### src/rtl/sap_cpu_param.sv
// sap_cpu_param: parametrised SAP-style accumulator CPU with a program-load port.
// Microsteps advance on a divided tick enable; every register loads from the shared bus.
module sap_cpu_param #(
  parameter int DATA_W  = 8,
  parameter int ADDR_W  = 4,
  parameter int CLK_DIV = 1
) (
  input  logic              clk,
  input  logic              reset,
  input  logic              run,
  input  logic              prog_we,
  input  logic [ADDR_W-1:0] prog_addr,
  input  logic [DATA_W-1:0] prog_data,
  output logic [DATA_W-1:0] out_data,
  output logic              out_valid,
  output logic [DATA_W-1:0] bus_viewer,
  output logic [ADDR_W-1:0] pc_dbg,
  output logic              flag_c,
  output logic              flag_z,
  output logic              halted
);

  typedef enum logic [2:0] {T0, T1, T2, T3, T4} step_t;

  typedef enum logic [3:0] {
    OP_NOP = 4'h0, OP_LDA = 4'h1, OP_ADD = 4'h2, OP_OUT = 4'h3,
    OP_JMP = 4'h4, OP_STA = 4'h5, OP_SUB = 4'h6, OP_LDI = 4'h7,
    OP_JC  = 4'h8, OP_JZ  = 4'h9, OP_HLT = 4'hF
  } opcode_t;

  localparam int DIV_W = (CLK_DIV > 1) ? $clog2(CLK_DIV) : 1;
  localparam logic [DIV_W-1:0] DIV_LAST = DIV_W'(CLK_DIV - 1);

  step_t             step;
  logic [DIV_W-1:0]  div_cnt;
  logic              tick;
  logic              exec;
  logic [ADDR_W-1:0] pc;
  logic [ADDR_W-1:0] mar;
  logic [DATA_W-1:0] ir;
  logic [DATA_W-1:0] a;
  logic [DATA_W-1:0] b;
  logic [3:0]        op;
  logic [DATA_W-1:0] operand;
  logic [DATA_W-1:0] ram_rd;
  logic [DATA_W:0]   alu_full;
  logic              alu_c;
  logic [DATA_W-1:0] bus;
  logic              src_pc, src_ram, src_opd, src_a, src_alu;
  logic              mem_we;
  logic [ADDR_W-1:0] mem_wa;
  logic [DATA_W-1:0] mem_wd;
  logic [DATA_W-1:0] mem [2**ADDR_W];

  assign tick   = (div_cnt == DIV_LAST);
  assign exec   = tick && run && !halted;
  assign op     = ir[DATA_W-1 -: 4];
  assign ram_rd = mem[mar];
  assign pc_dbg = pc;

  always_comb begin
    operand = DATA_W'(ir[ADDR_W-1:0]);
    if (op == OP_LDI) operand = DATA_W'(ir[DATA_W-5:0]);
  end

  // SUB carry is the inverted borrow out of the extended subtraction, i.e. A >= B.
  always_comb begin
    if (op == OP_SUB) begin
      alu_full = {1'b0, a} - {1'b0, b};
      alu_c    = ~alu_full[DATA_W];
    end else begin
      alu_full = {1'b0, a} + {1'b0, b};
      alu_c    = alu_full[DATA_W];
    end
  end

  always_comb begin
    src_pc  = 1'b0;
    src_ram = 1'b0;
    src_opd = 1'b0;
    src_a   = 1'b0;
    src_alu = 1'b0;
    case (step)
      T0: src_pc = 1'b1;
      T1: src_ram = 1'b1;
      T2: begin
        case (op)
          OP_LDA, OP_ADD, OP_SUB, OP_STA,
          OP_JMP, OP_JC, OP_JZ, OP_LDI: src_opd = 1'b1;
          OP_OUT:                       src_a   = 1'b1;
          default: ;
        endcase
      end
      T3: begin
        if (op == OP_STA) src_a = 1'b1;
        else              src_ram = 1'b1;
      end
      T4: src_alu = 1'b1;
      default: ;
    endcase
  end

  always_comb begin
    if (src_pc)       bus = DATA_W'(pc);
    else if (src_ram) bus = ram_rd;
    else if (src_opd) bus = operand;
    else if (src_a)   bus = a;
    else if (src_alu) bus = alu_full[DATA_W-1:0];
    else              bus = '0;
  end

  // Loader and STA never collide: the loader is only open while the core cannot step.
  always_comb begin
    mem_we = 1'b0;
    mem_wa = mar;
    mem_wd = bus;
    if (prog_we && (!run || halted)) begin
      mem_we = 1'b1;
      mem_wa = prog_addr;
      mem_wd = prog_data;
    end else if (exec && !reset && step == T3 && op == OP_STA) begin
      mem_we = 1'b1;
    end
  end

  always_ff @(posedge clk) begin
    if (mem_we) mem[mem_wa] <= mem_wd;
  end

  always_ff @(posedge clk) begin
    if (reset) begin
      step       <= T0;
      div_cnt    <= '0;
      pc         <= '0;
      mar        <= '0;
      ir         <= '0;
      a          <= '0;
      b          <= '0;
      out_data   <= '0;
      out_valid  <= 1'b0;
      flag_c     <= 1'b0;
      flag_z     <= 1'b0;
      halted     <= 1'b0;
      bus_viewer <= '0;
    end else begin
      bus_viewer <= bus;
      out_valid  <= 1'b0;
      div_cnt    <= tick ? '0 : div_cnt + 1'b1;
      if (exec) begin
        case (step)
          T0: begin
            mar  <= bus[ADDR_W-1:0];
            step <= T1;
          end
          T1: begin
            ir   <= bus;
            pc   <= pc + 1'b1;
            step <= T2;
          end
          T2: begin
            step <= T0;
            case (op)
              OP_LDA, OP_ADD, OP_SUB, OP_STA: begin
                mar  <= bus[ADDR_W-1:0];
                step <= T3;
              end
              OP_OUT: begin
                out_data  <= bus;
                out_valid <= 1'b1;
              end
              OP_JMP: pc <= bus[ADDR_W-1:0];
              OP_LDI: a <= bus;
              OP_JC:  if (flag_c) pc <= bus[ADDR_W-1:0];
              OP_JZ:  if (flag_z) pc <= bus[ADDR_W-1:0];
              OP_HLT: halted <= 1'b1;
              default: ;
            endcase
          end
          T3: begin
            step <= T0;
            case (op)
              OP_LDA: a <= bus;
              OP_ADD, OP_SUB: begin
                b    <= bus;
                step <= T4;
              end
              default: ;
            endcase
          end
          T4: begin
            a      <= bus;
            flag_c <= alu_c;
            flag_z <= (bus == '0);
            step   <= T0;
          end
          default: step <= T0;
        endcase
      end
    end
  end

endmodule

### config.mk
export PLATFORM = ihp-sg13g2
export DESIGN_NAME = sap_cpu_param
export DESIGN_NICKNAME = d
export VERILOG_FILES = /design/src/rtl/sap_cpu_param.sv
export SDC_FILE = /design/constraint.sdc
export NUM_CORES = 1
export LEC_CHECK = 0
export BUFFER_PORTS_ARGS = -buffer_cell sg13g2_buf_4
export CORE_ASPECT_RATIO = 0.75
export CORE_MARGIN = 20
export CORE_UTILIZATION = 36
export DETAILED_ROUTE_END_ITERATION = 8
export PLACE_DENSITY = 0.54
export SYNTH_ARGS = -nofsm -noshare
export SYNTH_HDL_FRONTEND = slang
export SYNTH_SLANG_ARGS = --single-unit
### constraint.sdc
create_clock -name clk -period 5.75 [get_ports clk]
set_input_delay 1.725 -clock clk [delete_from_list [all_inputs] [get_ports clk]]
set_output_delay 1.725 -clock clk [all_outputs]
set_load 0.005 [all_outputs]
### ihp-sg13g2_excerpts/config.mk
# Some lines of ihp-sg13g2/config.mk
# The design's config.mk overrides what is set with ?=.
export DONT_USE_CELLS += \
sg13g2_lgcp_1 \
sg13g2_sighold \
sg13g2_slgcp_1 \
sg13g2_dfrbp_2
export CORE_MARGIN ?= 17.5
export PLACE_DENSITY ?= 0.65
export MIN_ROUTING_LAYER    ?= Metal2
export MAX_ROUTING_LAYER    ?= Metal5
### ihp-sg13g2_excerpts/tech.lef
# Some lines of ihp-sg13g2/lef/sg13g2_tech.lef
LAYER Metal1
  TYPE ROUTING ;
  DIRECTION HORIZONTAL ;
  PITCH 0.42 ;
  WIDTH 0.16 ;
END Metal1
LAYER Metal2
  TYPE ROUTING ;
  DIRECTION VERTICAL ;
  PITCH 0.48 ;
  WIDTH 0.20 ;
END Metal2
LAYER Metal3
  TYPE ROUTING ;
  DIRECTION HORIZONTAL ;
  PITCH 0.42 ;
  WIDTH 0.20 ;
END Metal3
LAYER Metal4
  TYPE ROUTING ;
  DIRECTION VERTICAL ;
  PITCH 0.48 ;
  WIDTH 0.20 ;
END Metal4
LAYER Metal5
  TYPE ROUTING ;
  DIRECTION HORIZONTAL ;
  PITCH 0.42 ;
  WIDTH 0.20 ;
END Metal5
# Some lines of ihp-sg13g2/lef/sg13g2_stdcell.lef
SITE CoreSite
  CLASS CORE ;
  SIZE 0.48 BY 3.78 ;
END CoreSite
### ihp-sg13g2_excerpts/setRC.tcl
# Some lines of ihp-sg13g2/setRC.tcl
# Resistance in kohm and capacitance in pF, per um of wire. Final timing uses extracted values instead.
set_layer_rc -layer Metal2 -resistance 2.53519E-03 -capacitance 1.69121E-04
set_layer_rc -layer Metal3 -resistance 1.54329E-03 -capacitance 1.82832E-04
set_layer_rc -layer Metal4 -resistance 6.31424E-04 -capacitance 1.66454E-04
set_layer_rc -layer Metal5 -resistance 6.84051E-04 -capacitance 8.57431E-05
set_wire_rc -signal -resistance 2.07259E-03 -capacitance 1.73072E-04
set_wire_rc -clock -resistance 2.48603E-03 -capacitance 1.44812E-04
### ihp-sg13g2_excerpts/cells.lib
/* Parts of the Liberty data used for synthesis and timing (excerpt, values as in the source). It
   holds, for a selection of cell families, the type with the most total area after synthesis of run
   1. It also covers part of the worst setup path after synthesis of run 1. Delay tables are given
   for some arcs of that path, cut to the rows and columns near its slews and loads. Of an arc's
   conditions, only those that set its delay on the path are kept. Other cells, attributes and
   tables are omitted. */
/* ihp-sg13g2/lib/sg13g2_stdcell_typ_1p20V_25C.lib */
library (sg13g2_stdcell_typ_1p20V_25C) {
  delay_model : table_lookup;
  capacitive_load_unit (1,pf);
  leakage_power_unit : "1pW";
  time_unit : "1ns";
  voltage_unit : "1V";
  nom_temperature : 25;
  nom_voltage : 1.2;
  operating_conditions (sg13g2_stdcell_typ_1p20V_25C) {
    process : 1;
    temperature : 25;
    voltage : 1.2;
  }
  lu_table_template (TIMING_DELAY_7x7ds1) {
    variable_1 : input_net_transition;
    variable_2 : total_output_net_capacitance;
  }
  cell (sg13g2_a21o_1) {
    area : 12.7008;
    pin (X) {
      direction : "output";
      function : "((A1*A2)+B1)";
      timing () {
        related_pin : "B1";
        timing_sense : positive_unate;
        timing_type : combinational;
        when : "(A1 * !A2)";
        cell_fall (TIMING_DELAY_7x7ds1) {
          index_1 ("0.0186, 0.0966");
          index_2 ("0.001, 0.0234, 0.039");
          values ( \
            "0.0901402, 0.154753, 0.190701", \
            "0.12255, 0.187535, 0.223801" \
          );
        }
      }
    }
    pin (A1) {
      direction : "input";
      capacitance : 0.00271758;
      rise_capacitance : 0.00270998;
      fall_capacitance : 0.00272519;
    }
    pin (A2) {
      direction : "input";
      capacitance : 0.00280734;
      rise_capacitance : 0.00285139;
      fall_capacitance : 0.00276328;
    }
    pin (B1) {
      direction : "input";
      capacitance : 0.00263163;
      rise_capacitance : 0.00269596;
      fall_capacitance : 0.00256731;
    }
  }
  cell (sg13g2_a21oi_1) {
    area : 9.072;
    cell_leakage_power : 114.477;
    pin (Y) {
      direction : "output";
      function : "!((A1*A2)+B1)";
    }
    pin (A1) {
      direction : "input";
      capacitance : 0.00301392;
      rise_capacitance : 0.00298592;
      fall_capacitance : 0.00304192;
    }
    pin (A2) {
      direction : "input";
      capacitance : 0.00304949;
      rise_capacitance : 0.00309582;
      fall_capacitance : 0.00300316;
    }
    pin (B1) {
      direction : "input";
      capacitance : 0.00287829;
      rise_capacitance : 0.0029488;
      fall_capacitance : 0.00280779;
    }
  }
  cell (sg13g2_buf_1) {
    area : 7.2576;
    cell_leakage_power : 110.317;
    pin (X) {
      direction : "output";
      function : "A";
      timing () {
        related_pin : "A";
        timing_sense : positive_unate;
        timing_type : combinational;
        cell_rise (TIMING_DELAY_7x7ds1) {
          index_1 ("0.0186, 0.0966");
          index_2 ("0.0234, 0.039, 0.0648");
          values ( \
            "0.115315, 0.158891, 0.230819", \
            "0.149228, 0.192875, 0.26469" \
          );
        }
      }
    }
    pin (A) {
      direction : "input";
      capacitance : 0.00226339;
      rise_capacitance : 0.00229273;
      fall_capacitance : 0.00223405;
    }
  }
  cell (sg13g2_dfrbpq_1) {
    area : 48.9888;
    cell_leakage_power : 510.516;
    pin (Q) {
      direction : "output";
      function : "IQ";
    }
    pin (CLK) {
      direction : "input";
      capacitance : 0.00276968;
      rise_capacitance : 0.00296935;
      fall_capacitance : 0.00253673;
    }
    pin (D) {
      direction : "input";
      capacitance : 0.00141962;
      rise_capacitance : 0.00140953;
      fall_capacitance : 0.00142972;
    }
    pin (RESET_B) {
      direction : "input";
      capacitance : 0.00508666;
      rise_capacitance : 0.00509659;
      fall_capacitance : 0.00507838;
    }
    ff (IQ,IQN) {
      clear : "RESET_B'";
      clocked_on : "CLK";
      next_state : "D";
    }
  }
  cell (sg13g2_mux2_1) {
    area : 18.144;
    cell_leakage_power : 246.339;
    pin (X) {
      direction : "output";
      function : "(!S*A0)+(S*A1)";
      timing () {
        related_pin : "S";
        timing_sense : negative_unate;
        timing_type : combinational;
        when : "(A0 * !A1)";
        cell_fall (TIMING_DELAY_7x7ds1) {
          index_1 ("0.0186, 0.0966, 0.174");
          index_2 ("0.001, 0.0234");
          values ( \
            "0.138607, 0.204684", \
            "0.171992, 0.237997", \
            "0.193266, 0.259153" \
          );
        }
      }
    }
    pin (A0) {
      direction : "input";
      capacitance : 0.00278055;
      rise_capacitance : 0.00282301;
      fall_capacitance : 0.00273808;
    }
    pin (A1) {
      direction : "input";
      capacitance : 0.00288461;
      rise_capacitance : 0.0029269;
      fall_capacitance : 0.00284232;
    }
    pin (S) {
      direction : "input";
      capacitance : 0.00505031;
      rise_capacitance : 0.00509659;
      fall_capacitance : 0.00500403;
    }
  }
  cell (sg13g2_nand2_1) {
    area : 7.2576;
    pin (Y) {
      direction : "output";
      function : "!(A*B)";
      timing () {
        related_pin : "B";
        timing_sense : negative_unate;
        timing_type : combinational;
        cell_fall (TIMING_DELAY_7x7ds1) {
          index_1 ("0.0186, 0.0966, 0.174");
          index_2 ("0.001, 0.0234");
          values ( \
            "0.0350609, 0.128175", \
            "0.0596944, 0.16506", \
            "0.0739712, 0.196359" \
          );
        }
      }
    }
    pin (A) {
      direction : "input";
      capacitance : 0.00288593;
      rise_capacitance : 0.00292764;
      fall_capacitance : 0.00284422;
    }
    pin (B) {
      direction : "input";
      capacitance : 0.00297812;
      rise_capacitance : 0.00309603;
      fall_capacitance : 0.0028602;
    }
  }
  cell (sg13g2_nor2_1) {
    area : 7.2576;
    cell_leakage_power : 82.9235;
    pin (Y) {
      direction : "output";
      function : "!(A+B)";
      timing () {
        related_pin : "A";
        timing_sense : negative_unate;
        timing_type : combinational;
        cell_rise (TIMING_DELAY_7x7ds1) {
          index_1 ("0.0186, 0.0966, 0.174");
          index_2 ("0.001, 0.0234");
          values ( \
            "0.0419479, 0.172917", \
            "0.0656106, 0.20404", \
            "0.078468, 0.231196" \
          );
        }
      }
      timing () {
        related_pin : "B";
        timing_sense : negative_unate;
        timing_type : combinational;
        cell_rise (TIMING_DELAY_7x7ds1) {
          index_1 ("0.0186, 0.0966");
          index_2 ("0.001, 0.0234, 0.039");
          values ( \
            "0.0354437, 0.167884, 0.257977", \
            "0.0583183, 0.203188, 0.293381" \
          );
        }
      }
    }
    pin (A) {
      direction : "input";
      capacitance : 0.00304068;
      rise_capacitance : 0.00301218;
      fall_capacitance : 0.00306918;
    }
    pin (B) {
      direction : "input";
      capacitance : 0.00291906;
      rise_capacitance : 0.00299277;
      fall_capacitance : 0.00284534;
    }
  }
}
== Use of the excerpt's cells after synthesis of run 1 ==
{| class="wikitable"
|+ Instances and area
! library cell !! number !! area of all instances (um2)
|-
| dfrbpq_1 || 188 || 9209.9
|-
| mux2_1 || 139 || 2522.0
|-
| nor2_1 || 95 || 689.5
|-
| buf_1 || 53 || 384.7
|-
| a21oi_1 || 40 || 362.9
|-
| nand2_1 || 38 || 275.8
|-
| a21o_1 || 7 || 88.9
|-
| types not in the excerpt (35) || 346 || 4845.5
|-
| all cells || 906 || 18379.2
|}

== Cell delays on the worst setup path before layout of run 1 ==
OpenSTA, ideal clock, no wires.

* Path kind: input to register
* Input arrival: 1.7250 ns

{| class="wikitable"
|+ Arc by arc
! library cell !! pins !! edge in and out !! input slew (ns) !! fanout !! output load (pF) !! cell delay (ns) !! output arrival (ns)
|-
| nand2_1 || B to Y || rise to fall || 0.0000 || 4 || 0.0104 || 0.0672 || 1.7922
|-
| nor2_1 || B to Y || fall to rise || 0.0723 || 6 || 0.0177 || 0.1566 || 1.9488
|-
| nand2_1 || B to Y || rise to fall || 0.1658 || 2 || 0.0057 || 0.0976 || 2.0463
|-
| nor3_1 || C to Y || fall to rise || 0.0613 || 1 || 0.0030 || 0.0867 || 2.1330
|-
| nor2_1 || B to Y || rise to fall || 0.0836 || 5 || 0.0138 || 0.0811 || 2.2142
|-
| a21o_1 || B1 to X || fall to fall || 0.0734 || 4 || 0.0123 || 0.1456 || 2.3597
|-
| nor2_1 || A to Y || fall to rise || 0.0548 || 1 || 0.0023 || 0.0607 || 2.4204
|-
| buf_1 || A to X || rise to rise || 0.0560 || 8 || 0.0408 || 0.1801 || 2.6005
|-
| mux2_1 || S to X || rise to fall || 0.1738 || 1 || 0.0014 || 0.1945 || 2.7950
|}

* Arrival: 2.7950 ns
* Data required time: 5.6281 ns
* Slack: 2.8330 ns

==> results by stage, run 1 <==
Routing:
- The detailed router put a total of approximately 17000 um of wire on Metal2.
- The total detailed-routing wirelength is 36900 um.
- The first-pass detailed-route iteration total is 4.
- The sum of Metal4 wire segment lengths after detailed routing is around 250 um.
- The via-per-instance ratio is 6.03.
- The residual DRC count is 0.
- The detail route stage leaves a number of antenna-violating nets equal to 0.
- The average wire per cell in the routed design is 32.1 um.
- Detailed routing inserted a total of approximately 7000 vias.
- The initial DRC count is 214.
- In the detailed route, the total length drawn on Metal3 is ~20000 um.

Logic synthesis:
- By area the synthesized netlist is led by sg13g2_dfrbpq_1, sg13g2_mux2_1, sg13g2_mux4_1, sg13g2_nor2_1, sg13g2_buf_1.
- The post-synthesis sequential element count is 188.
- The sequential-to-total area share from yosys stat is 0.501.
- The post-synthesis average cell area is around 20 um2.
- The most frequent cell after synthesis is sg13g2_dfrbpq_1.
- The most used flip-flop cell after synthesis is sg13g2_dfrbpq_1.
- After synthesis the cells add up to 0.0184 mm2.
- For this run, the number of Yosys warnings is 1.
- The number of standard cells after synthesis is 906.
- The number of distinct library cell variants in the gate-level netlist after synthesis is 42.
- In the synthesized netlist, the cells that appear most often are sg13g2_dfrbpq_1, sg13g2_mux2_1, sg13g2_nor2_1, sg13g2_buf_1, sg13g2_a21oi_1.
- The share of the synthesized area in the top cell type is 0.501.
- The largest total area in the synthesized netlist belongs to sg13g2_dfrbpq_1.

Power:
- The power density over the cells is around 160 mW/mm2.
- Of the total power, the share spent switching nets is 0.163.
- Of the total power, the clock network draws 0.373.
- Power comes to 3.36 mW.
- VDD sags by at most roughly 2.8 mV.
- In this run the static leakage power is 1930 nW.
- In this run the power spent charging and discharging nets is 0.548 mW.
- The combinational share of power is 0.059.
- The part of the total power dissipated in sequential elements is 0.568.
- Cell internal power was estimated by the tool at ~2.8 mW.

Timing:
- Setup slack on the critical path of the routed design comes to 2.50 ns.
- The setup-violating endpoint count in the final report is 0.
- The minimum clock period is around 3.3 ns.
- Setup repair after global routing left no endpoint under its margin.
- The count of final max-slew check failures is 0.
- Between clock sinks in the finished design, the worst skew comes to 0.0178 ns.
- Derived from the worst setup path, the maximum achievable clock frequency is 308 MHz.
- The final hold violation count is 0.
- In the final timing run, aggregate negative setup slack is 0 ns.
- The pin slew with the least headroom to its limit is ~0.87 ns.
- The max-fanout violation count came to 1.
- The normalized max-slew margin is 0.652.
- The share of the cycle needed by the critical path after routing is 0.566.

Global route:
- The global-route usage over all layers is 0.0705.
- The global-route wire length before repair is 56000 um.
- Entering global routing, the biggest net connects 17 pins.
- The total congestion overflow after global routing is 0.
- The via count of the first global-routing pass is 7582.
- The number of antenna violations at the first check in global routing was 1.

Clock network:
- The post-CTS resize count is 0.
- For this design, the sink count on the clock tree is between 150 and 200.
- In this run, post-CTS hold repair placed 0 buffers.
- The clock tree from TritonCTS is built.
- The post-CTS repair timing setup buffer count is 0.
- The insertion delay of the later-clocked pin in the worst-skew pair is around 0.38 ns.
- The deepest clock path buffer count is 3.
- The number of buffers created by CTS is between 40 and 50.
- The clock root buffer is sg13g2_buf_8.
- After clock tree synthesis, the clock-pin slew on the worst setup and hold paths is 0.03 ns.
- The total number of H-tree levels is 5.

Final layout:
- The number of inserted diodes is 0.
- The share of cells above drive strength 1 is 0.0868.
- The filler cell count is slightly below 3000.
- For this run, the post-layout net count is 1166.
- The layout overhead on the synthesized area is 15.3%.

Setup path:
- Walking the worst path, the cells encountered are buf_4, nand2_1, nand2_1, buf_1, nand3_1, and2_1, nor3_1, mux2_1.
- For the worst setup path, the data required time is ~6 ns.
- The cell at the slowest stage of the critical path is sg13g2_nor3_1.
- On the worst path, the slowest cell contributes a delay of 0.69 ns.
- The critical path data arrival time is approximately 3.5 ns.
- The peak fanout along the critical path is 8.
- In this run the critical register-to-register path is captured at mem[14][5].
- Measured in cells, the most critical reg-to-reg path has a length of 10.
- The critical path contains buffers and inverters numbering 2 combined.
- The kind of critical path is in2reg.
- The worst setup path is captured at a flip-flop.
- The startpoint type of the worst setup path is an input pin.
- The cell with the most instances on the worst path is sg13g2_nand2_1.
- The worst register-to-register path has a setup slack of 2.65 ns.
- The kind of cell adding the most delay to the critical path is simple AND/OR/NAND/NOR gates.

Die:
- The vertical die dimension is 236 um.
- The well-tap cell count is 0.
- For this configuration, the core starts out at a cell density of 0.366.
- The number of top-level design ports is 40.
- In this run the standard cell core region covers 0.0502 mm2.
- The standard-cell row count is 51.
- The horizontal extent of the die is 301 um.
- The die covers ~0.071 mm2.

Job:
- The count of max-cap constraint violations is 0.

Place:
- The half-perimeter wire length of the detailed placement result is 27800 um.
- Port buffering added 39 buffers.
- Prior to clock tree synthesis, the placed netlist has a worst setup slack of 2.08 ns.
- The congestion estimate from routability-driven global placement came to between 0.4 and 0.5.

Worst hold path:
- The number of cells on the worst hold path is 2.
- The startpoint identified for the worst hold timing path is step[0].
- The worst hold path terminates at step[0].
- The worst hold path belongs to the class reg2reg.

Status:
- The final reports fail on fanout limit.
- The flow ran to the end, but the final reports show violations.
[worst register-to-register path, stage delays in order (launching register included)]
cell and delay [ns]:
sg13g2_dfrbpq_1 0.21, sg13g2_buf_1 0.31, sg13g2_buf_1 0.35, sg13g2_mux4_1 0.34, sg13g2_mux4_1 0.24, sg13g2_a22oi_1 0.11
sg13g2_nand4_1 0.56, sg13g2_mux2_1 0.34, sg13g2_buf_1 0.15, sg13g2_buf_1 0.19, sg13g2_mux2_1 0.16
[layout make-up]
cell class	count	area [um2]	area share
Tie cell	189	1370	0.0647
Inverter	20	114	0.00539
Timing Repair Buffer	106	1050	0.0497
Sequential cell	188	9210	0.435
Clock inverter	4	21.8	0.00103
Multi-Input combinational cell	596	7910	0.374
Clock buffer	49	1500	0.0710
[state kept, by name (all words and copies together), names as in the netlist, 3 cells and up, named ones only]
signal	flops
pc_dbg	4
mem	128
out_data	8
b	8
a	8
mar	4
ir	8
step	3
bus_viewer	8
[kinds of logic (layout without fill, tap and decap cells)]
family          count (synthesis)  count (layout)  synth area share
xor+xnor                        9               9           0.00711
other cells                     2             189          0.000790
buf+inv                       120             179            0.0675
compound gates                124             124            0.0701
mux                           179             179             0.219
flops                         188             188             0.501
simple gates                  284             284             0.134
[how the worst max path moves through the flow]
stage | from | to | cells after the start
final | run | mem[3][7] | 8
after global routing | flip-flop | mem[9][5] | 10
after CTS | run | mem[3][7] | 8
after detailed placement | run | mem[3][7] | 8
after global placement | run | mem[13][0] | 9
after floorplan | run | mem[13][1] | 9
[routing by layer]
| metal | part of all wire | track usage |
|---|---|---|
| Metal3 | 0.53 | 0.138 |
| Metal5 | 0 | 0 |
| Metal2 | 0.46 | 0.144 |
| Metal4 | 0.0066 | 0 |
[cells in the final DEF (no fill, tap or decap), drive strengths merged, types with 2 or more instances in the layout]
master  synthesis  routed
nor3           30      30
buf           100     155
a21o            8       8
xnor2           8       8
a22oi          19      19
dfrbpq        188     188
tiehi           1     188
or3             3       3
mux4           39      39
nand2          39      39
nor4            8       8
nor2           97      97
a21oi          43      43
and4            2       2
a221oi         15      15
nor2b          24      24
nand4           5       5
or2            11      11
nand2b          8       8
nand3          16      16
or4             2       2
and3            4       4
o21ai          39      39
mux2          140     140
nand3b         10      10
and2           25      25
inv            20      24
[stage by stage]
step | cells | utilization | area (um2) | hold WS (ns)
6_report | 1152 | 0.422 | 21200 | 0.314
5_1_grt | 1152 | 0.422 | 21200 | 0.326
4_1_cts | 1152 | 0.422 | 21200 | 0.314
3_5_place_dp | 1099 | 0.391 | 19700 | 0.307
3_3_place_gp | 1099 | 0.391 | 19700 | 0.299
2_1_floorplan | 1093 | - | 19700 | 0.284
[power by group through the flow]
stage	clock (mW)	combinational [mW]	sequential, mW
floorplan	0	0.156	1.91
global placement	0	0.198	1.93
detailed placement	0	0.198	1.93
CTS	1.27	0.200	1.91
global route	1.33	0.219	1.91
finish	1.25	0.199	1.91
Power figures use the tool's default switching activity.
==> run 2: changes to the inputs <==
Settings changed: ABC_AREA from default to 1.
Clock period 5.75 ns to 3.4 ns, I/O delays scaled along.
==> run 2 against run 1 <==
  * The flow still finishes with violations (fanout limit)
  * Hold slack worse by 0.022 ns
  * Routed wire length grew 5.9%
  * Final area increased by 0.78%
  * Critical endpoint is now mem[15][0]
  * Largest power group unchanged
==> results by stage, run 2 <==
Place:
- The last weighted congestion value of the routability-driven placer is 0.491 (+1.1%).
- The total of buffers placed on input and output ports is 39 (unchanged).
- The placed instance count is 1453 (+32%).
- The half-perimeter wire length of the detailed placement result is 30200 um (+8.7%).
- The post-placement setup slack came to 0.397 ns (-1.69 ns).
- The instance area at placement is 0.0198 mm2 (+0.84%).

Timing:
- The pin slew with the least headroom to its limit was 0.657 ns (-0.216 ns).
- Setup repair after global routing left no endpoint under its margin.
- The setup-violating endpoint count in the final report is 0 (unchanged).
- The setup skew after layout is 0.0173 ns (-0.000428 ns).
- The worst-case setup margin in the final layout is 0.794 ns (-1.70 ns).
- The max-fanout violation count is 1 (unchanged).
- The worst slack on hold paths came to 0.292 ns (-0.0216 ns).
- The normalized max-slew margin is 0.738 (+0.0860).
- Static timing analysis puts the maximum clock frequency at 384 MHz.
- The final hold violation count is 0 (unchanged).
- The routed design could run at a clock period as short as ~2.6 ns.
- The share of the cycle needed by the critical path after routing is 0.766.
- The final-layout setup total negative slack was 0 ns (unchanged).
- The count of final max-slew check failures is 0 (unchanged).

Setup path:
- On the critical path, the stage with the largest delay is an instance of sg13g2_o21ai_1.
- The worst-case register-to-register setup slack is 0.87 ns (-1.78 ns).
- The worst endpoint required time was 3.64 ns (-2.37 ns).
- The depth of the worst register-to-register path was 13 (+3).
- The worst setup path is launched from an input pin.
- In this design, the critical path's most frequently occurring cell is sg13g2_nor2_1.
- In this run the critical register-to-register path is captured at mem[7][0].
- The critical path data arrival time is 2.84 ns (-0.67 ns).
- The kind of critical path is in2reg.
- The category of the worst setup path capture point is a flip-flop.
- The peak fanout along the critical path came to 8 (unchanged).
- The critical path goes through buf_4, nand2b_1, nor2_1, nand2_1, o21ai_1, nand3_1, nor2b_1, buf_2, nor2_1, a21oi_1.
- The highest cell delay on the worst timing path is 0.41 ns (-0.28 ns).

Clock network:
- The sink count of the clock tree is 188 (unchanged).
- In this run the clock root is driven by a sg13g2_buf_8.
- The clock tree from TritonCTS is built.
- The total number of H-tree levels is 5 (unchanged).
- The post-CTS resize count is 0 (unchanged).
- The insertion delay of the later-clocked pin in the worst-skew pair is 0.39 ns (about the same).
- The deepest clock path buffer count was 3 (unchanged).
- The clock transition time at the flip-flop clock pins of the worst setup and hold paths was 0.03 ns (about the same).
- The cts-stage hold buffer count is 0 (unchanged).
- The number of buffers created by CTS is 49 (unchanged).
- The post-CTS repair timing setup buffer count came to 0 (unchanged).

Logic synthesis:
- The sequential-to-total area share from yosys stat was 0.509 (+0.00763).
- After synthesis, the most frequently instantiated cells are sg13g2_a21oi_1, sg13g2_dfrbpq_1, sg13g2_nor2_1, sg13g2_o21ai_1, sg13g2_inv_1.
- The most frequent cell after synthesis is sg13g2_a21oi_1.
- The post-synthesis average cell area is 14.9 um2 (-26%).
- The cell taking the most area after synthesis is sg13g2_dfrbpq_1.
- The number of distinct library cell variants in the gate-level netlist after synthesis is 35 (-17%).
- The number of standard cells after synthesis is 1214 (+34%).
- The share of the synthesized area in the top cell type is 0.509 (+0.00763).
- The post-synthesis sequential element count is 188 (unchanged).
- The post-synthesis cell area is 0.0181 mm2 (-1.5%).
- After synthesis, the cell types taking the most area are sg13g2_dfrbpq_1, sg13g2_a21oi_1, sg13g2_o21ai_1, sg13g2_nor2_1, sg13g2_nand3_1.
- Among all flip-flop cells after synthesis, the most frequent one is sg13g2_dfrbpq_1.
- The warning count from the yosys run is 1 (unchanged).

Power:
- The worst voltage drop across the vdd grid came to 5.48 mV (+98%).
- The power density over the cells is 313 mW/mm2 (+97%).
- The leakage component of the power was 1820 nW (-5.9%).

Die:
- The area enclosed by the die boundary is 0.0700 mm2 (-1.3%).
- The initial core utilization was 0.370 (+0.00444).
- The number of top-level design ports is 40 (unchanged).
- The vertical die dimension is 234 um (-0.62%).
- The well-tap cell count is 0 (unchanged).
- The core area is 0.0489 mm2 (-2.7%).
- The horizontal extent of the die came to 299 um (-0.65%).
- The standard-cell row count is 50 (-2.0%).

Final layout:
- The register with the most flip-flops in the final layout is mem.
- The library cells used most frequently in the layout, excluding fill and tap cells, are sg13g2_a21oi_1, sg13g2_dfrbpq_1, sg13g2_tiehi.
- The post-layout instance area came to 0.0214 mm2 (+0.78%).
- The library cell used most frequently in the layout, excluding fill and tap cells, is sg13g2_a21oi_1.
- The number of non-filler instances in the completed layout is 1506 (+31%).
- The filler cell count is 3039 (+2.1%).
- The number of flip-flops in the largest register was 128 (unchanged).
- The net count of the finished layout is 1520 (+30%).
- The number of inserted diodes is 0 (unchanged).
- The multi-input gate area in the final layout came to 0.00708 mm2 (-11%).
- The share of cells above drive strength 1 was 0.0950 (+0.00815).
- The storage element area is 0.00921 mm2 (unchanged).
- The layout overhead on the synthesized area is 17.9%.

Routing:
- The total detailed-routing wirelength is 39100 um (+5.9%).
- The via-per-instance ratio is 5.59 (-7.3%).
- The first-pass detailed-route iteration total came to 4 (unchanged).
- The total Metal3 wirelength after detailed routing is 20700 um (+4.9%).
- The average wire per cell in the routed design is 26.0 um (-19%).
- The residual DRC count is 0 (unchanged).
- The final antenna-violating net count is 0 (unchanged).
- The vias after detailed routing is 8419 (+21%).
- The sum of Metal4 wire segment lengths after detailed routing came to 277 um (+13%).
- The initial DRC count is 284 (+33%).
- The sum of routed wire segments on Metal2 came to 18200 um (+6.9%).

Global route:
- The global-route usage over all layers is 0.0746 (+0.00407).
- The via count of the first global-routing pass is 8869 (+17%).
- The total congestion overflow after global routing is 0 (unchanged).
- The global-route wire length before repair was 60100 um (+7.3%).
- The number of antenna violations at the first check in global routing is 0 (-1).
- The largest net degree at the start of global routing is 17 (unchanged).

Worst hold path:
- The worst hold path terminates at mem[13][7].
- The number of cells on the worst hold path came to 2 (unchanged).
- The worst hold path begins at mem[13][7].
- The class of the tightest hold or removal check is reg2reg.

Status:
- The checks that failed: fanout limit.
- The flow ran to the end, but the final reports show violations.

Job:
- The count of max-cap constraint violations came to 0 (unchanged).
[run 2: cell types whose count changed in the layout (fill, tap and decap cells not counted), sizes merged, moves of 19 or more]
cell	change
and2	-19
mux4	-39
mux2	-139
o21ai	+88
nor3	-23
buf	+48
nand3	+89
a21oi	+158
nand2	+78
inv	+101
nor2	+54
[run 2: critical path: cells and delay by family]
kind | cells | cell delay, ns
simple gates | 6 | 1.07
compound gates | 2 | 0.48
buf+inv | 2 | 0.28
[run 2: worst max-delay path by stage]
stage,cells past startpoint,startpoint,slack [ns],end
floorplan,10,run,1.23,mem[11][3]
global placement,12,run,0.41,mem[2][5]
detailed placement,10,run,0.40,mem[7][4]
CTS,10,run,0.79,mem[7][4]
global route,10,run,0.60,mem[15][0]
finish,10,run,0.79,mem[15][0]
[run 2: per-stage QoR]
| stage | utilization | power [mW] |
|---|---|---|
| 6_report | 0.437 | 6.67 |
| 5_1_grt | 0.437 | 6.95 |
| 4_1_cts | 0.437 | 6.71 |
| 3_5_place_dp | 0.405 | 4.59 |
| 3_3_place_gp | 0.405 | 4.57 |
| 2_1_floorplan | - | 4.35 |
[run 2: layout make-up]
| type | count | share of cell area |
|---|---|---|
| Timing Repair Buffer | 154 | 0.0687 |
| Clock buffer | 49 | 0.0704 |
| Sequential cell | 188 | 0.431 |
| Inverter | 121 | 0.0328 |
| Clock inverter | 4 | 0.00102 |
| Multi-Input combinational cell | 801 | 0.332 |
| Tie cell | 189 | 0.0642 |
[run 2: kinds of logic after synthesis]
group,Yosys count,synth area share
xor gates and xnor gates,8,0.00641
other,2,0.000802
buffers and inverters,223,0.0994
DFF,188,0.509
AOI/OAI and AO/OA,353,0.182
muxes,1,0.00100
and+or+nand+nor,439,0.202
[run 2: report_power, final]
part	switching [mW]	internal, mW
clock	0.710	1.40
combinational	0.450	0.288
sequential	0.162	3.66
total	1.32	5.35
[run 2: layer usage]
metal | global-route usage | share of wire
Metal5 | 0 | 0
Metal4 | 0 | 0.0071
Metal3 | 0.143 | 0.53
Metal2 | 0.155 | 0.47
==> run 3: changes to the inputs <==
Settings changed: PLACE_DENSITY 0.54 to 0.56.
Clock period 3.4 ns to 2.3 ns, I/O delays scaled along.
==> run 3 against run 2 <==
  * The run still ends with fanout limit unresolved
  * Final area up 2.5%
  * Flip-flop and latch count unchanged
  * Sequential share of layout area down 1.1 points
  * Worst setup slack worse by 0.56 ns
  * Critical path depth up 8
  * Clock skew down 0.011 ns
  * Clock power up 48%
  * Largest cell class unchanged
  * Largest power group unchanged
==> results by stage, run 3 (same netlist as run 2, synthesis figures left out) <==
Power:
- The sum of internal, switching and leakage power was 9.90 mW (+48%).
- The switching share of power is 0.197 (-0.00130).
- The net switching power is 1.95 mW (+47%).
- The worst voltage drop across the vdd grid is 7.85 mV (+43%).
- The part of the total power dissipated in the clock network is 0.315 (about the same).
- The part of the total power dissipated in sequential elements came to 0.572 (about the same).
- The combinational share of power was 0.114 (+0.003).
- The power density over the cells is 452 mW/mm2 (+45%).
- The internal power component is 7.95 mW (+49%).
- The leakage component of the power is 1800 nW (-1.0%).

Die:
- The well-tap cell count came to 0 (unchanged).
- The vertical die dimension is 234 um (unchanged).
- The initial core utilization was 0.370 (unchanged).
- The area enclosed by the die boundary came to 0.0700 mm2 (unchanged).
- The horizontal extent of the die is 299 um (unchanged).
- The core area is 0.0489 mm2 (unchanged).
- The standard-cell row count is 50 (unchanged).
- The number of top-level design ports is 40 (unchanged).

Global route:
- The total congestion overflow after global routing was 0 (unchanged).
- The global-route wire length before repair came to 59300 um (-1.3%).
- The via count of the first global-routing pass came to 8765 (-1.2%).
- The global-route usage over all layers is 0.0736 (-0.000966).
- The largest net degree at the start of global routing is 17 (unchanged).
- The number of antenna violations at the first check in global routing is 0 (unchanged).

Setup path:
- The peak fanout along the critical path is 8 (unchanged).
- The worst endpoint required time came to 2.56 ns (-1.08 ns).
- The critical path data arrival time is 2.32 ns (-0.52 ns).
- The depth of the worst register-to-register path is 18 (+5).
- The capturing point of the worst reg2reg path is flag_z.
- The critical path goes through inv_2, nand3_1, buf_1, inv_8, nand3_1, nand2_2, nand2_1, nand3_1, a21oi_2, nand2_2, nor2_2, and2_1, nand2_2, nor2_2, nand3_1, nor2_2, nor2_1, nor2_2.
- The highest cell delay on the worst timing path is 0.23 ns (-0.18 ns).
- By startpoint and endpoint, the worst setup path is classified as reg2reg.
- The worst-case register-to-register setup slack was 0.23 ns (-0.64 ns).
- STA classifies the critical path endpoint as a flip-flop.
- STA classifies the critical path startpoint as a flip-flop.
- The critical register-to-register path startpoint is step[0].
- The cell at the slowest stage of the critical path is sg13g2_dfrbpq_1.

Final layout:
- The filler cell count came to 2985 (-1.8%).
- More flip-flops sit in one register than any other, and that register is mem.
- The layout overhead on the synthesized area is 20.9%.
- The number of flip-flops in the largest register is 128 (unchanged).
- The number of inserted diodes is 0 (unchanged).
- The net count of the finished layout is 1558 (+2.5%).
- In the layout the commonest cells are sg13g2_a21oi_1, sg13g2_tiehi, sg13g2_dfrbpq_1.
- Leaving out fill and tap cells, the most frequent cell in the layout is sg13g2_a21oi_1.
- The share of cells above drive strength 1 is 0.118 (+0.0229).

Timing:
- The worst-case setup margin in the final layout is 0.233 ns (-0.562 ns).
- The final hold violation count is 0 (unchanged).
- The setup skew after layout is 0.00599 ns (-0.0113 ns).
- The share of the cycle needed by the critical path after routing is 0.899.
- The count of final max-slew check failures came to 0 (unchanged).
- The final-layout setup total negative slack was 0 ns (unchanged).
- The clock period could shrink to 2.07 ns.
- The normalized max-slew margin is 0.838 (+0.100).
- The pin slew with the least headroom to its limit is 0.406 ns (-0.251 ns).
- The setup-violating endpoint count in the final report is 0 (unchanged).
- Setup repair after global routing left no endpoint under its margin.
- The max-fanout violation count was 1 (unchanged).
- The achievable clock frequency is slightly below 500 MHz.

Worst hold path:
- In this run the worst hold path is classified as reg2reg.
- The number of cells on the worst hold path is 2 (unchanged).
- The startpoint identified for the worst hold timing path is mem[13][7].
- The worst min-delay path endpoint is mem[13][7].

Place:
- The last weighted congestion value of the routability-driven placer is 0.510 (+3.7%).
- The total of buffers placed on input and output ports is 39 (unchanged).
- The post-placement setup slack is 0.0460 ns (-0.351 ns).
- The half-perimeter wire length of the detailed placement result came to 30400 um (+0.55%).

Clock network:
- The insertion delay of the later-clocked pin in the worst-skew pair is 0.38 ns (about the same).
- The number of buffers created by CTS came to 49 (unchanged).
- The deepest clock path buffer count came to 3 (unchanged).
- The total number of H-tree levels was 5 (unchanged).
- The clock root buffer is sg13g2_buf_8.
- The sink count of the clock tree is 188 (unchanged).
- The clock tree from TritonCTS is built.
- The clock transition time at the flip-flop clock pins of the worst setup and hold paths is 0.03 ns (about the same).

Routing:
- The initial DRC count came to 309 (+8.8%).
- The first-pass detailed-route iteration total was 4 (unchanged).
- The vias after detailed routing is 8561 (+1.7%).
- The via-per-instance ratio is 5.54 (-0.82%).
- The residual DRC count was 0 (unchanged).
- The total detailed-routing wirelength came to 38400 um (-1.8%).
- The final antenna-violating net count is 0 (unchanged).
- The average wire per cell in the routed design is 24.9 um (-4.2%).

Status:
- The final reports fail on fanout limit.
- The run finished, with violations left.

Job:
- The count of max-cap constraint violations is 0 (unchanged).
[run 3: cell count changes in the layout (fill, tap and decap cells not counted), sizes merged]
cell	change
buf	+38
[run 3: per-stage QoR]
step                instance area, um2   util  instances  hold WS [ns]
floorplan                        19500      -       1401         0.270
global placement                 20300  0.415       1486         0.281
detailed placement               20300  0.415       1486         0.287
CTS                              21800  0.446       1539         0.295
global route                     21900  0.448       1544         0.309
finish                           21900  0.448       1544         0.292
[run 3: critical path, delay by kind of cell (launching register included)]
family | cells | cell delay, ns
and+or+nand+nor | 14 | 1.18
AOI/OAI and AO/OA | 1 | 0.19
buffers and inverters | 3 | 0.33
DFF | 1 | 0.23
[run 3: worst max-delay path by stage]
| stage | from | endpoint | slack (ns) | cells after the start |
|---|---|---|---|---|
| after floorplan | run | mem[11][3] | 0.46 | 10 |
| after global placement | flip-flop | mem[2][4] | 0.08 | 14 |
| after detailed placement | flip-flop | mem[1][4] | 0.05 | 14 |
| after CTS | flip-flop | mem[2][4] | 0.03 | 14 |
| after global routing | flip-flop | mem[0][5] | 0.005 | 14 |
| final | step[0] | flag_z | 0.23 | 18 |
[run 3: repair_timing]
| action | 4_1_cts | 5_1_grt |
|---|---|---|
| setup buffers | 0 | 5 |
| setup endpoints to repair | 0 | 48 |
| gates resized for setup | 0 | 3 |
| hold buffers | 0 | 0 |
[run 3: final cells by class]
type                            instances  area, um2  area share
Clock buffer                           49       1500      0.0687
Sequential cell                       188       9210       0.421
Timing Repair Buffer                  192       2000      0.0914
Clock inverter                          4       21.8    0.000994
Tie cell                              189       1370      0.0626
Multi-Input combinational cell        801       7090       0.324
Inverter                              121        700      0.0320
[run 3: power by group through the flow]
stage	Clock (mW)	Combinational (mW)	Sequential, mW
2_1_floorplan	0	0.820	5.61
3_3_place_gp	0	1.09	5.70
3_5_place_dp	0	1.11	5.70
4_1_cts	3.15	1.11	5.66
5_1_grt	3.29	1.28	5.72
6_report	3.12	1.12	5.66
[run 3: per-layer routing]
| layer | track usage | vias to the layer above | wire length [um] | share of wire |
|---|---|---|---|---|
| Metal1 | - | 4601 | - | - |
| Metal2 | 0.155 | 3847 | 17700 | 0.46 |
| Metal3 | 0.140 | 107 | 20100 | 0.52 |
| Metal4 | 0.000494 | 6 | 654 | 0.017 |
| Metal5 | 0 | - | 8 | 0.00021 |
